<file path="src/rtl/sumador_restador_serie.sv">
// Bit-serial adder/subtractor: one full-adder slice with a registered carry,
// operands consumed LSB first, result and flags published once per operation.
module sumador_restador_serie #(
   parameter int WIDTH = 8
) (
   input  logic             in_clk,
   input  logic             in_rst_n,
   input  logic             in_start,
   input  logic             in_mode,
   input  logic [WIDTH-1:0] in_a,
   input  logic [WIDTH-1:0] in_b,
   input  logic             in_pi,
   output logic             out_busy,
   output logic             out_done,
   output logic [WIDTH-1:0] out_s,
   output logic             out_po,
   output logic             out_ov
);

   localparam int CW = (WIDTH > 1) ? $clog2(WIDTH) : 1;
   localparam logic [CW-1:0] CNT_LAST = CW'(WIDTH - 1);

   typedef enum logic [1:0] {
      ST_IDLE = 2'd0,
      ST_RUN  = 2'd1,
      ST_DONE = 2'd2
   } state_t;

   function automatic logic maj3(input logic x, input logic y, input logic z);
      return (x & y) | (x & z) | (y & z);
   endfunction

   state_t           state_q, state_d;
   logic [CW-1:0]    cnt_q, cnt_d;
   logic             carry_q, carry_d;
   logic             mode_q, mode_d;
   logic [WIDTH-1:0] a_q, a_d;
   logic [WIDTH-1:0] b_q, b_d;
   logic [WIDTH-1:0] r_q, r_d;
   logic [WIDTH-1:0] s_q, s_d;
   logic             po_q, po_d;
   logic             ov_q, ov_d;
   logic             busy_q, busy_d;
   logic             done_q, done_d;

   logic a_bit_s, b_bit_s, sum_bit_s, carry_nxt_s;

   // Full-adder slice; B is inverted in subtract mode so the slice computes A + ~B + ~bi.
   always_comb begin
      a_bit_s     = a_q[0];
      b_bit_s     = b_q[0] ^ mode_q;
      sum_bit_s   = a_bit_s ^ b_bit_s ^ carry_q;
      carry_nxt_s = maj3(a_bit_s, b_bit_s, carry_q);
   end

   // Next-state logic for the sequencer, datapath shift registers and result flags.
   always_comb begin
      state_d = state_q;
      cnt_d   = cnt_q;
      carry_d = carry_q;
      mode_d  = mode_q;
      a_d     = a_q;
      b_d     = b_q;
      r_d     = r_q;
      s_d     = s_q;
      po_d    = po_q;
      ov_d    = ov_q;
      case (state_q)
         ST_IDLE, ST_DONE: begin
            if (in_start) begin
               a_d     = in_a;
               b_d     = in_b;
               mode_d  = in_mode;
               carry_d = in_pi ^ in_mode;
               cnt_d   = '0;
               r_d     = '0;
               state_d = ST_RUN;
            end else begin
               state_d = ST_IDLE;
            end
         end
         ST_RUN: begin
            carry_d = carry_nxt_s;
            r_d     = {sum_bit_s, r_q[WIDTH-1:1]};
            a_d     = {1'b0, a_q[WIDTH-1:1]};
            b_d     = {1'b0, b_q[WIDTH-1:1]};
            if (cnt_q == CNT_LAST) begin
               // carry_q here is the carry into the MSB, carry_nxt_s the carry out of it
               cnt_d   = '0;
               s_d     = {sum_bit_s, r_q[WIDTH-1:1]};
               po_d    = carry_nxt_s ^ mode_q;
               ov_d    = carry_q ^ carry_nxt_s;
               state_d = ST_DONE;
            end else begin
               cnt_d = cnt_q + 1'b1;
            end
         end
         default: begin
            state_d = ST_IDLE;
         end
      endcase
      busy_d = (state_d == ST_RUN);
      done_d = (state_d == ST_DONE);
   end

   // State and output registers with asynchronous clear.
   always_ff @(posedge in_clk or negedge in_rst_n) begin
      if (!in_rst_n) begin
         state_q <= ST_IDLE;
         cnt_q   <= '0;
         carry_q <= 1'b0;
         mode_q  <= 1'b0;
         a_q     <= '0;
         b_q     <= '0;
         r_q     <= '0;
         s_q     <= '0;
         po_q    <= 1'b0;
         ov_q    <= 1'b0;
         busy_q  <= 1'b0;
         done_q  <= 1'b0;
      end else begin
         state_q <= state_d;
         cnt_q   <= cnt_d;
         carry_q <= carry_d;
         mode_q  <= mode_d;
         a_q     <= a_d;
         b_q     <= b_d;
         r_q     <= r_d;
         s_q     <= s_d;
         po_q    <= po_d;
         ov_q    <= ov_d;
         busy_q  <= busy_d;
         done_q  <= done_d;
      end
   end

   assign out_busy = busy_q;
   assign out_done = done_q;
   assign out_s    = s_q;
   assign out_po   = po_q;
   assign out_ov   = ov_q;

endmodule

</file>
<file path="config.mk">
export PLATFORM = asap7
export DESIGN_NAME = sumador_restador_serie
export DESIGN_NICKNAME = d
export VERILOG_FILES = /design/src/rtl/sumador_restador_serie.sv
export SDC_FILE = /design/constraint.sdc
export NUM_CORES = 1
export LEC_CHECK = 0
export BUFFER_PORTS_ARGS = -buffer_cell BUFx2_ASAP7_75t_R
export CELL_PAD_IN_SITES_DETAIL_PLACEMENT = 1
export CELL_PAD_IN_SITES_GLOBAL_PLACEMENT = 2
export CORE_MARGIN = 2
export CORE_UTILIZATION = 42
export CORNER = TC
export DETAILED_ROUTE_END_ITERATION = 8
export GPL_TIMING_DRIVEN = 0
export PLACE_DENSITY_LB_ADDON = 0.1
export SYNTH_ARGS = -nofsm -noshare
export SYNTH_HDL_FRONTEND = slang
export SYNTH_SLANG_ARGS = --single-unit
</file>
<file path="constraint.sdc">
# times in ps, capacitances in fF
create_clock -name in_clk -period 340 [get_ports in_clk]
set_input_delay 51 -clock in_clk [delete_from_list [all_inputs] [get_ports in_clk]]
set_output_delay 51 -clock in_clk [all_outputs]
set_load 1 [all_outputs]
</file>
==> results.yml, run 1 <==
detailed_routing:
  drt-total-wl_um: 547
  wl_per_cell_um: 1.788
  drtIter0Drc: 61
  routed_via_density: 6.173
  first_pass_iters: 2
  drc: 0
  vias: 1889
  ant_nets: 0
worst_hold_path:
  hp-start: "in_mode"
  holdPathStages: 2
  hold_path_class: "in -> reg"
  min_to: "mode_q"
layout:
  diodes: 0
  area_growth_pct: 22.56
  drive_above_1_share: 0.2661
  seq_area_um2: 15.16
  final-instance-count-excl-fill: 306
  nNetsFinal: 270
  multi_input_area_um2: 9.856
  fill_cells: 459
die:
  core_um2: 63.42
  fp.dieW_um: 12.15
  ioPinCount: 33
  dieArea_um2: 147.7
  num_rows: 29
  die_h_um: 12.15
  start_util: 0.4402
critical_path:
  cp_cell_sequence: "INVx2 -> BUFx3 -> BUFx2"
  critical_path_class: "reg -> out"
  reg2reg_from: "mode_q"
  crit_required_ps: 289
  r2r_cells: 5
  crit_family: "buffers and inverters"
  cp.depth: 3
  cp-start-kind: "register"
  worst-path-buf-inv: 3
  slowest_delay_ps: 82
  r2r_slack_ps: 83
  cp.arrival_ps: 226
  crit_fanout: 10
  crit_slowest_cell: "DFFASRHQNx1"
  r2r_end: "out_po"
  endpoint_kind: "output port"
sta:
  finalWorstSetupSlack_ps: 63.14
  fin_crit_ps: 276.9
  rsz0062_at_grt: "false"
  fin_hold_ws_ps: 15.19
  setup_tns_ps: 0
  max_freq_mhz: 3612
  drv_slew: 0
  skew_ps: 5.882
  max_slew.worst_pin.slew_ps: 182.3
  period_share: 0.8143
  setup_viol: 0
  timing.final.hold_violations: 0
  slew_headroom: 0.4303
synthesis:
  synth.most_common_cell: "DFFASRHQNx1"
  synth_area_leader_cell: "DFFASRHQNx1"
  synth_flop_cell: "DFFASRHQNx1"
  synth_compound_area_frac: 0.2078
  synthDistinctLibCells: 28
  synth_top_area_share: 0.5431
  synth_area_um2: 27.92
  synthAdderAreaFrac: 0.007311
  synth_async_sr_flop_share: 1.000
  synth_seq_cells: 40
  synth_comb_area_leader: "compound AO/OA/AOI/OAI gates"
  synthTopCellsByArea: "DFFASRHQNx1, AO221x1, INVx1"
  netlist_top_cells_count: "DFFASRHQNx1, INVx1, AND3x1"
  synthXorXnorAreaFrac: 0.02298
  synthSimpleGateAreaFrac: 0.1149
  post_synth.cell_area_avg_um2: 0.1633
  seq_area_frac_synth: 0.5431
  ys_warn_count: 1
  syn-instance-count: 171
global_route:
  grt_max_degree: 41
  grt_pass1_vias: 1842
  grtUsageTotal: 0.04710
  grt_pass1_wl_um: 910
  gr-total-overflow: 0
clocking:
  cts_resized: 0
  post-cts-setup-buffers: 0
  cts_root_buf: "BUFx2"
  htree_num_levels: 2
  insertion_delay_ps: 54
  cts_buffers: 5
  clk_pin_slew_ps: 37
  cts_tree: "built"
  cts_hold_buf: 0
  clock-sinks: 40
  cts_buffer_depth: 2
placed_design:
  gp_congestion: 0.5231
  portBuffers: 31
  place_inst: 299
  pre_cts_ws_ps: 87.15
  hpwl_um: 404.3
pwr:
  finalPower_w: 0.0006607
  power.density_mw_per_mm2: 19310
  irDropWorstVdd_mv: 3.634
  leakage_nw: 19.96
outcome:
  status: "completed"
job:
  cap_violations: 0
## logic make-up (layout without fill, tap and decap cells)
| group | after synthesis | after routing |
|---|---|---|
| AOI/OAI and AO/OA | 45 | 45 |
| xor gates and xnor gates | 4 | 4 |
| adders and majority gates | 1 | 1 |
| buffers and inverters | 46 | 84 |
| DFF | 40 | 40 |
| other | 1 | 40 |
| and+or+nand+nor | 34 | 34 |
## worst max-delay path by stage
stage,from,to,slack (ps)
6_report,state_q[0],out_busy,63
5_1_grt,state_q[0],out_busy,50
4_1_cts,state_q[0],out_busy,61
3_5_place_dp,mode_q,out_ov,87
3_3_place_gp,mode_q,out_ov,90
2_1_floorplan,mode_q,out_po,99
## per-layer routing
metal / routed length [um] / track usage / part of all wire
M7: 0 / 0 / 0
M5: 18 / 0.01315 / 0.033
M6: 0 / 0 / 0
M3: 271 / 0.09391 / 0.50
M4: 48 / 0.02376 / 0.088
M2: 209 / 0.09911 / 0.38
## flip-flops by register name (all words and copies together) (netlist names)
name,cells
out_s,8
cnt_q,3
carry_q,1
mode_q,1
out_ov,1
out_done,1
b_q,8
a_q,8
r_q,7
out_po,1
state_q,1
## through the flow
stage / util / instance area (um^2)
after detailed placement: 0.5294 / 33.58
after floorplan: - / 29.63
after CTS: 0.5395 / 34.22
after global placement: 0.5294 / 33.58
final: 0.5395 / 34.22
after global routing: 0.5395 / 34.22
## where the power goes
| group | switching [W] | total, W | internal [W] |
|---|---|---|---|
| registers | 0.0000476 | 0.000272 | 0.000224 |
| clock network | 0.0000431 | 0.0000733 | 0.0000302 |
| logic | 0.000156 | 0.000316 | 0.000160 |
## final cells by class
| cell class | count | share of cell area |
|---|---|---|
| Clock buffer | 7 | 0.01875 |
| Buffer | 13 | 0.03963 |
| Timing Repair Buffer | 31 | 0.06604 |
| Inverter | 33 | 0.04389 |
| Sequential cell | 40 | 0.4431 |
| Tie cell | 40 | 0.05113 |
| Multi-Input combinational cell | 84 | 0.2880 |
| Tap cell | 58 | 0.04942 |
## placed cells by master, fill, tap and decap left out, types with 4 or more instances in the layout
master / synthesis / routed
DFFASRHQNx1: 40 / 40
AND4x1: 10 / 10
AO221x1: 14 / 14
AND3x1: 15 / 15
BUFx2: 5 / 42
INVx1: 31 / 31
BUFx6f: 5 / 5
AO32x1: 4 / 4
TIEHIx1: 1 / 40
AO21x1: 6 / 6
AOI21x1: 7 / 7
OAI22x1: 6 / 6
Power figures use the tool's default switching activity.
==> inputs of run 2 (changes only) <==
--- a/config.mk
+++ b/config.mk
@@ -9,7 +9,7 @@
 export CELL_PAD_IN_SITES_DETAIL_PLACEMENT = 1
 export CELL_PAD_IN_SITES_GLOBAL_PLACEMENT = 2
 export CORE_MARGIN = 2
-export CORE_UTILIZATION = 42
+export CORE_UTILIZATION = 35
 export CORNER = TC
 export DETAILED_ROUTE_END_ITERATION = 8
 export GPL_TIMING_DRIVEN = 0
==> constraint.sdc (replaced) <==
# times in ps, capacitances in fF
create_clock -name in_clk -period 230 [get_ports in_clk]
set_input_delay 34.5 -clock in_clk [delete_from_list [all_inputs] [get_ports in_clk]]
set_output_delay 34.5 -clock in_clk [all_outputs]
set_load 1 [all_outputs]
==> run 2 against run 1 <==
  * The flow now finishes with violations (setup timing)
  * Clock skew shrank 1.1 ps
  * Count of clock-buffer cells in the layout unchanged
  * Highest routed layer unchanged
  * Combinational power is 59% higher
  * Utilization down 7.7 points
  * Critical path type is now reg -> reg
  * Hold slack got worse by 8.1 ps
  * Clock power is 58% higher
  * Largest power group unchanged
  * Via count is 3.3% higher
  * Non-clock buffer count grew 9
  * Setup slack lost 80 ps
==> results.yml, run 2 (synthesis results as in run 1) <==
global_route:
  grt_pass1_vias: 1779
  grt_pass1_wl_um: 902
  gr-total-overflow: 0
  grtUsageTotal: 0.04211
  grt_max_degree: 41
die:
  num_rows: 32
  die_h_um: 12.93
  start_util: 0.3649
  dieArea_um2: 167.2
  ioPinCount: 33
  fp.dieW_um: 12.93
  core_um2: 76.52
worst_hold_path:
  hold_path_class: "in -> async"
pwr:
  p_int_w: 0.0006444
  pwr-share-comb: 0.494
  switchingPower_w: 0.0003750
  power.density_mw_per_mm2: 28810
  leakage_nw: 21.27
  sw_frac_of_total: 0.3678
  clkPwrFrac: 0.114
  finalPower_w: 0.001019
  pwr-share-seq: 0.392
  irDropWorstVdd_mv: 5.368
sta:
  fin_crit_ps: 246.5
  skew_ps: 4.784
  fin_hold_ws_ps: 7.047
  setup_viol: 3
  period_share: 1.072
  drv_slew: 0
  finalWorstSetupSlack_ps: -16.54
  rsz0062_at_grt: "true"
  max_freq_mhz: 4056
  slew_headroom: 0.4358
  timing.final.hold_violations: 0
  max_slew.worst_pin.slew_ps: 180.6
layout:
  final_common_cell: "BUFx2"
  drive_above_1_share: 0.2918
  nNetsFinal: 279
  diodes: 0
  area_growth_pct: 26.74
  final_cell_mix: "BUFx2, DFFASRHQNx1, TIEHIx1, INVx1, AND3x1"
clocking:
  cts_tree: "built"
  clk_pin_slew_ps: 35
  cts_buffer_depth: 2
  htree_num_levels: 2
  cts_buffers: 5
  insertion_delay_ps: 53
  clock-sinks: 40
  cts_root_buf: "BUFx2"
placed_design:
  portBuffers: 31
  gp_congestion: 0.5239
  hpwl_um: 418.7
  pre_cts_ws_ps: -17.67
critical_path:
  r2r_slack_ps: -17
  worst-path-buf-inv: 0
  crit_fanout: 3
  endpoint_kind: "register"
  crit_family: "XOR/XNOR gates"
  crit_required_ps: 267
  cp_cell_sequence: "XNOR2x2 -> FAx1 -> XNOR2x2 -> AND4x1 -> AO21x2"
  crit_slowest_cell: "DFFASRHQNx1"
  crit_top_cell: "XNOR2x2"
  cp.arrival_ps: 284
  slowest_delay_ps: 71
  critical_path_class: "reg -> reg"
  cp-start-kind: "register"
detailed_routing:
  m3_length_um: 265
  wirelength_m2_um: 252
  wl_m4_um: 39
  wl_per_cell_um: 1.807
  ant_nets: 0
  drt-total-wl_um: 580
  routed_via_density: 6.081
  drc: 0
  first_pass_iters: 4
  vias: 1952
  drtIter0Drc: 35
  highest_layer: "M5"
outcome:
  violations: "setup timing"
  status: "complete, but fails checks"
job:
  cap_violations: 0
## run 2: final timing paths
| path | start | to | cells after the start |
|---|---|---|---|
| max in group asynchronous | in_rst_n | a_q[7] | 1 |
| setup reg to reg | b_q[0] | out_po | 5 |
| hold reg to reg | out_s[6] | out_s[6] | 1 |
| setup / recovery | b_q[0] | out_po | 5 |
| hold / removal | in_rst_n | out_s[0] | 1 |
| min in group in_clk | in_a[0] | a_q[0] | 3 |
## run 2: cell type report
cell class	count	area, um^2
buffer	13	1.458
clock buffer	7	0.7144
fill	506	41.13
inverter	33	1.502
multi-input combinational	84	9.856
sequential	40	15.16
tap	64	1.866
tie	40	1.750
timing repair buffer	40	3.076
## run 2: power by group through the flow
stage                     sequential [W]  clock (W)  combinational (W)
after CTS                       0.000401   0.000118           0.000485
after floorplan                 0.000400          0           0.000387
after global placement          0.000410          0           0.000469
after detailed placement        0.000411          0           0.000472
final                           0.000400   0.000116           0.000504
after global routing            0.000406   0.000124           0.000532
## run 2: layer usage
| layer | GRT usage | vias to the layer above |
|---|---|---|
| M7 | 0 | - |
| M6 | 0 | 0 |
| M5 | 0.01470 | 0 |
| M4 | 0.01698 | 26 |
| M3 | 0.07690 | 91 |
| M2 | 0.09840 | 1112 |
| M1 | - | 723 |
## run 2: what timing repair did
action,CTS,global route
pin swaps,1,2
endpoints found under the hold margin,2,1
resized for setup,1,6
setup buffers,2,4
setup endpoints to repair,6,10
hold buffers,2,1
## run 2: worst register-to-register path, stage delays in order, from the launching register on
cell and delay (ps):
DFFASRHQNx1 71, XNOR2x2 44, FAx1 39, XNOR2x2 33
AND4x1 28, AO21x2 17
## run 2: per-stage QoR
step | utilization | instances | area [um^2] | TNS (ps)
after CTS | 0.4548 | 316 | 34.80 | -58.82
after detailed placement | 0.4411 | 305 | 33.75 | -42.94
after global routing | 0.4625 | 321 | 35.39 | -72.84
final | 0.4625 | 321 | 35.39 | -39.79
after floorplan | - | 210 | 29.63 | -10.01
after global placement | 0.4411 | 305 | 33.75 | -44.68
==> inputs of run 3 (changes only) <==
--- a/config.mk
+++ b/config.mk
@@ -8,7 +8,6 @@
 export BUFFER_PORTS_ARGS = -buffer_cell BUFx2_ASAP7_75t_R
 export CELL_PAD_IN_SITES_DETAIL_PLACEMENT = 1
 export CELL_PAD_IN_SITES_GLOBAL_PLACEMENT = 2
-export CORE_MARGIN = 2
 export CORE_UTILIZATION = 35
 export CORNER = TC
 export DETAILED_ROUTE_END_ITERATION = 8
==> constraint.sdc (replaced) <==
# times in ps, capacitances in fF
create_clock -name in_clk -period 230 [get_ports in_clk]
set_input_delay 11.5 -clock in_clk [delete_from_list [all_inputs] [get_ports in_clk]]
set_output_delay 11.5 -clock in_clk [all_outputs]
set_load 1 [all_outputs]
==> run 3 against run 2 <==
  * Hold slack got worse by 5.2 ps
  * Combinational power about the same
  * Non-clock buffer count increased by 26
  * The run still ends with setup timing unresolved
  * Utilization increased by 2.3 points
  * Register-to-register slack about the same
  * Total power decreased by 0.26%
  * Count of clock-buffer cells in the layout increased by 1
  * Design area increased by 5.1%
  * Critical path depth unchanged
  * Cell count increased by 8.4%
  * Sequential power about the same
  * Setup slack got worse by 0.088 ps
==> results.yml, run 3 (synthesis results as in run 1) <==
outcome:
  violations: "setup timing"
  status: "complete, but fails checks"
sta:
  finalWorstSetupSlack_ps: -16.63
  setup_viol: 3
  fin_hold_ws_ps: 1.874
  timing.final.hold_violations: 0
  max_freq_mhz: 4055
  rsz0062_at_grt: "true"
  skew_ps: 4.405
  fin_crit_ps: 246.6
  drv_slew: 0
  max_slew.worst_pin.slew_ps: 173.4
  period_share: 1.072
  slew_headroom: 0.4581
critical_path:
  cp.arrival_ps: 287
  r2r_cells: 5
  crit_required_ps: 271
  critical_path_class: "reg -> reg"
  crit_fanout: 3
  cp-start-kind: "register"
  endpoint_kind: "register"
placed_design:
  hpwl_um: 386.6
  gp_congestion: 0.5059
  portBuffers: 31
global_route:
  grt_max_degree: 41
  grt_pass1_vias: 1951
  gr-total-overflow: 0
  grtUsageTotal: 0.05935
  grt_pass1_wl_um: 915
layout:
  diodes: 0
  area_growth_pct: 33.16
  final_cell_mix: "BUFx2, DFFASRHQNx1, TIEHIx1, INVx1, AND3x1"
  fill_cells: 530
  final_common_cell: "BUFx2"
  nNetsFinal: 305
  drive_above_1_share: 0.3592
clocking:
  cts_root_buf: "BUFx2"
  clock-sinks: 40
  cts_buffer_depth: 2
  htree_num_levels: 2
  insertion_delay_ps: 52
  cts_buffers: 5
  clk_pin_slew_ps: 34
  cts_tree: "built"
detailed_routing:
  wl_per_cell_um: 1.578
  vias: 2004
  routed_via_density: 5.759
  ant_nets: 0
  drc: 0
  drtIter0Drc: 88
  drt-total-wl_um: 549
  first_pass_iters: 6
die:
  start_util: 0.3649
  fp.dieW_um: 10.93
  dieArea_um2: 119.5
  die_h_um: 10.93
  ioPinCount: 33
  num_rows: 32
  core_um2: 76.52
pwr:
  power.density_mw_per_mm2: 27350
  finalPower_w: 0.001017
  leakage_nw: 23.09
  irDropWorstVdd_mv: 5.593
worst_hold_path:
  hold_path_class: "in -> async"
job:
  cap_violations: 0
==> run 3: changes by cell type in the layout (fill, tap and decap cells not counted), sizes merged <==
| cell | delta |
|---|---|
| BUF | +27 |
==> run 3: layer usage <==
layer / routed length (um) / global-route usage
M2: 238 / 0.1404
M3: 255 / 0.1088
M4: 31 / 0.02094
M5: 23 / 0.02243
M6: 0 / 0
M7: 0 / 0
==> run 3: cell type report <==
type                       instances  area (um^2)  area share
buffer                            13        1.473     0.03961
clock buffer                       8       0.6853     0.01843
inverter                          33        1.502     0.04039
multi-input combinational         84        9.856      0.2651
sequential                        40        15.16      0.4078
tap                               64        1.866     0.05020
tie                               40        1.750     0.04706
timing repair buffer              66        4.884      0.1314
==> run 3: path summary, 6_finish.rpt <==
kind,from,to,slack (ps)
max reg2reg,b_q[0],out_po,-17
max,b_q[0],out_po,-17
max in group asynchronous,in_rst_n,a_q[7],192
min,in_rst_n,out_s[0],2
min reg2reg,out_s[1],out_s[1],56
min in group in_clk,in_b[4],b_q[4],6
==> run 3: report_power, final <==
part	internal [W]	switching (W)	total (W)
registers	0.000332	0.0000705	0.000402
clock network	0.0000451	0.0000628	0.000108
logic	0.000267	0.000240	0.000507
total	0.000643	0.000373	0.00102
==> run 3: through the flow <==
step / cell area, um^2 / worst slack [ps] / util / setup TNS (ps) / instances
after floorplan: 29.63 / -5.236 / - / -10.01 / 210
after global placement: 33.75 / -18.79 / 0.4411 / -44.77 / 305
after detailed placement: 33.75 / -17.28 / 0.4411 / -41.01 / 305
after CTS: 36.97 / -15.17 / 0.4832 / -36.06 / 347
after global routing: 37.18 / -24.80 / 0.4859 / -62.64 / 348
final: 37.18 / -16.63 / 0.4859 / -36.95 / 348
==> run 3: what timing repair did <==
action,CTS,global route
setup buffers,4,1
endpoints found under the setup margin,11,7
pin swaps,1,1
resized for setup,0,3
hold buffers,30,0
endpoints found under the hold margin,58,0
==> run 3: critical path: stages, from the launching register on <==
cell	delay, ps
DFFASRHQNx1	71
XNOR2x2	43
FAx1	38
XNOR2x2	37
AND4x1	28
AO21x2	17
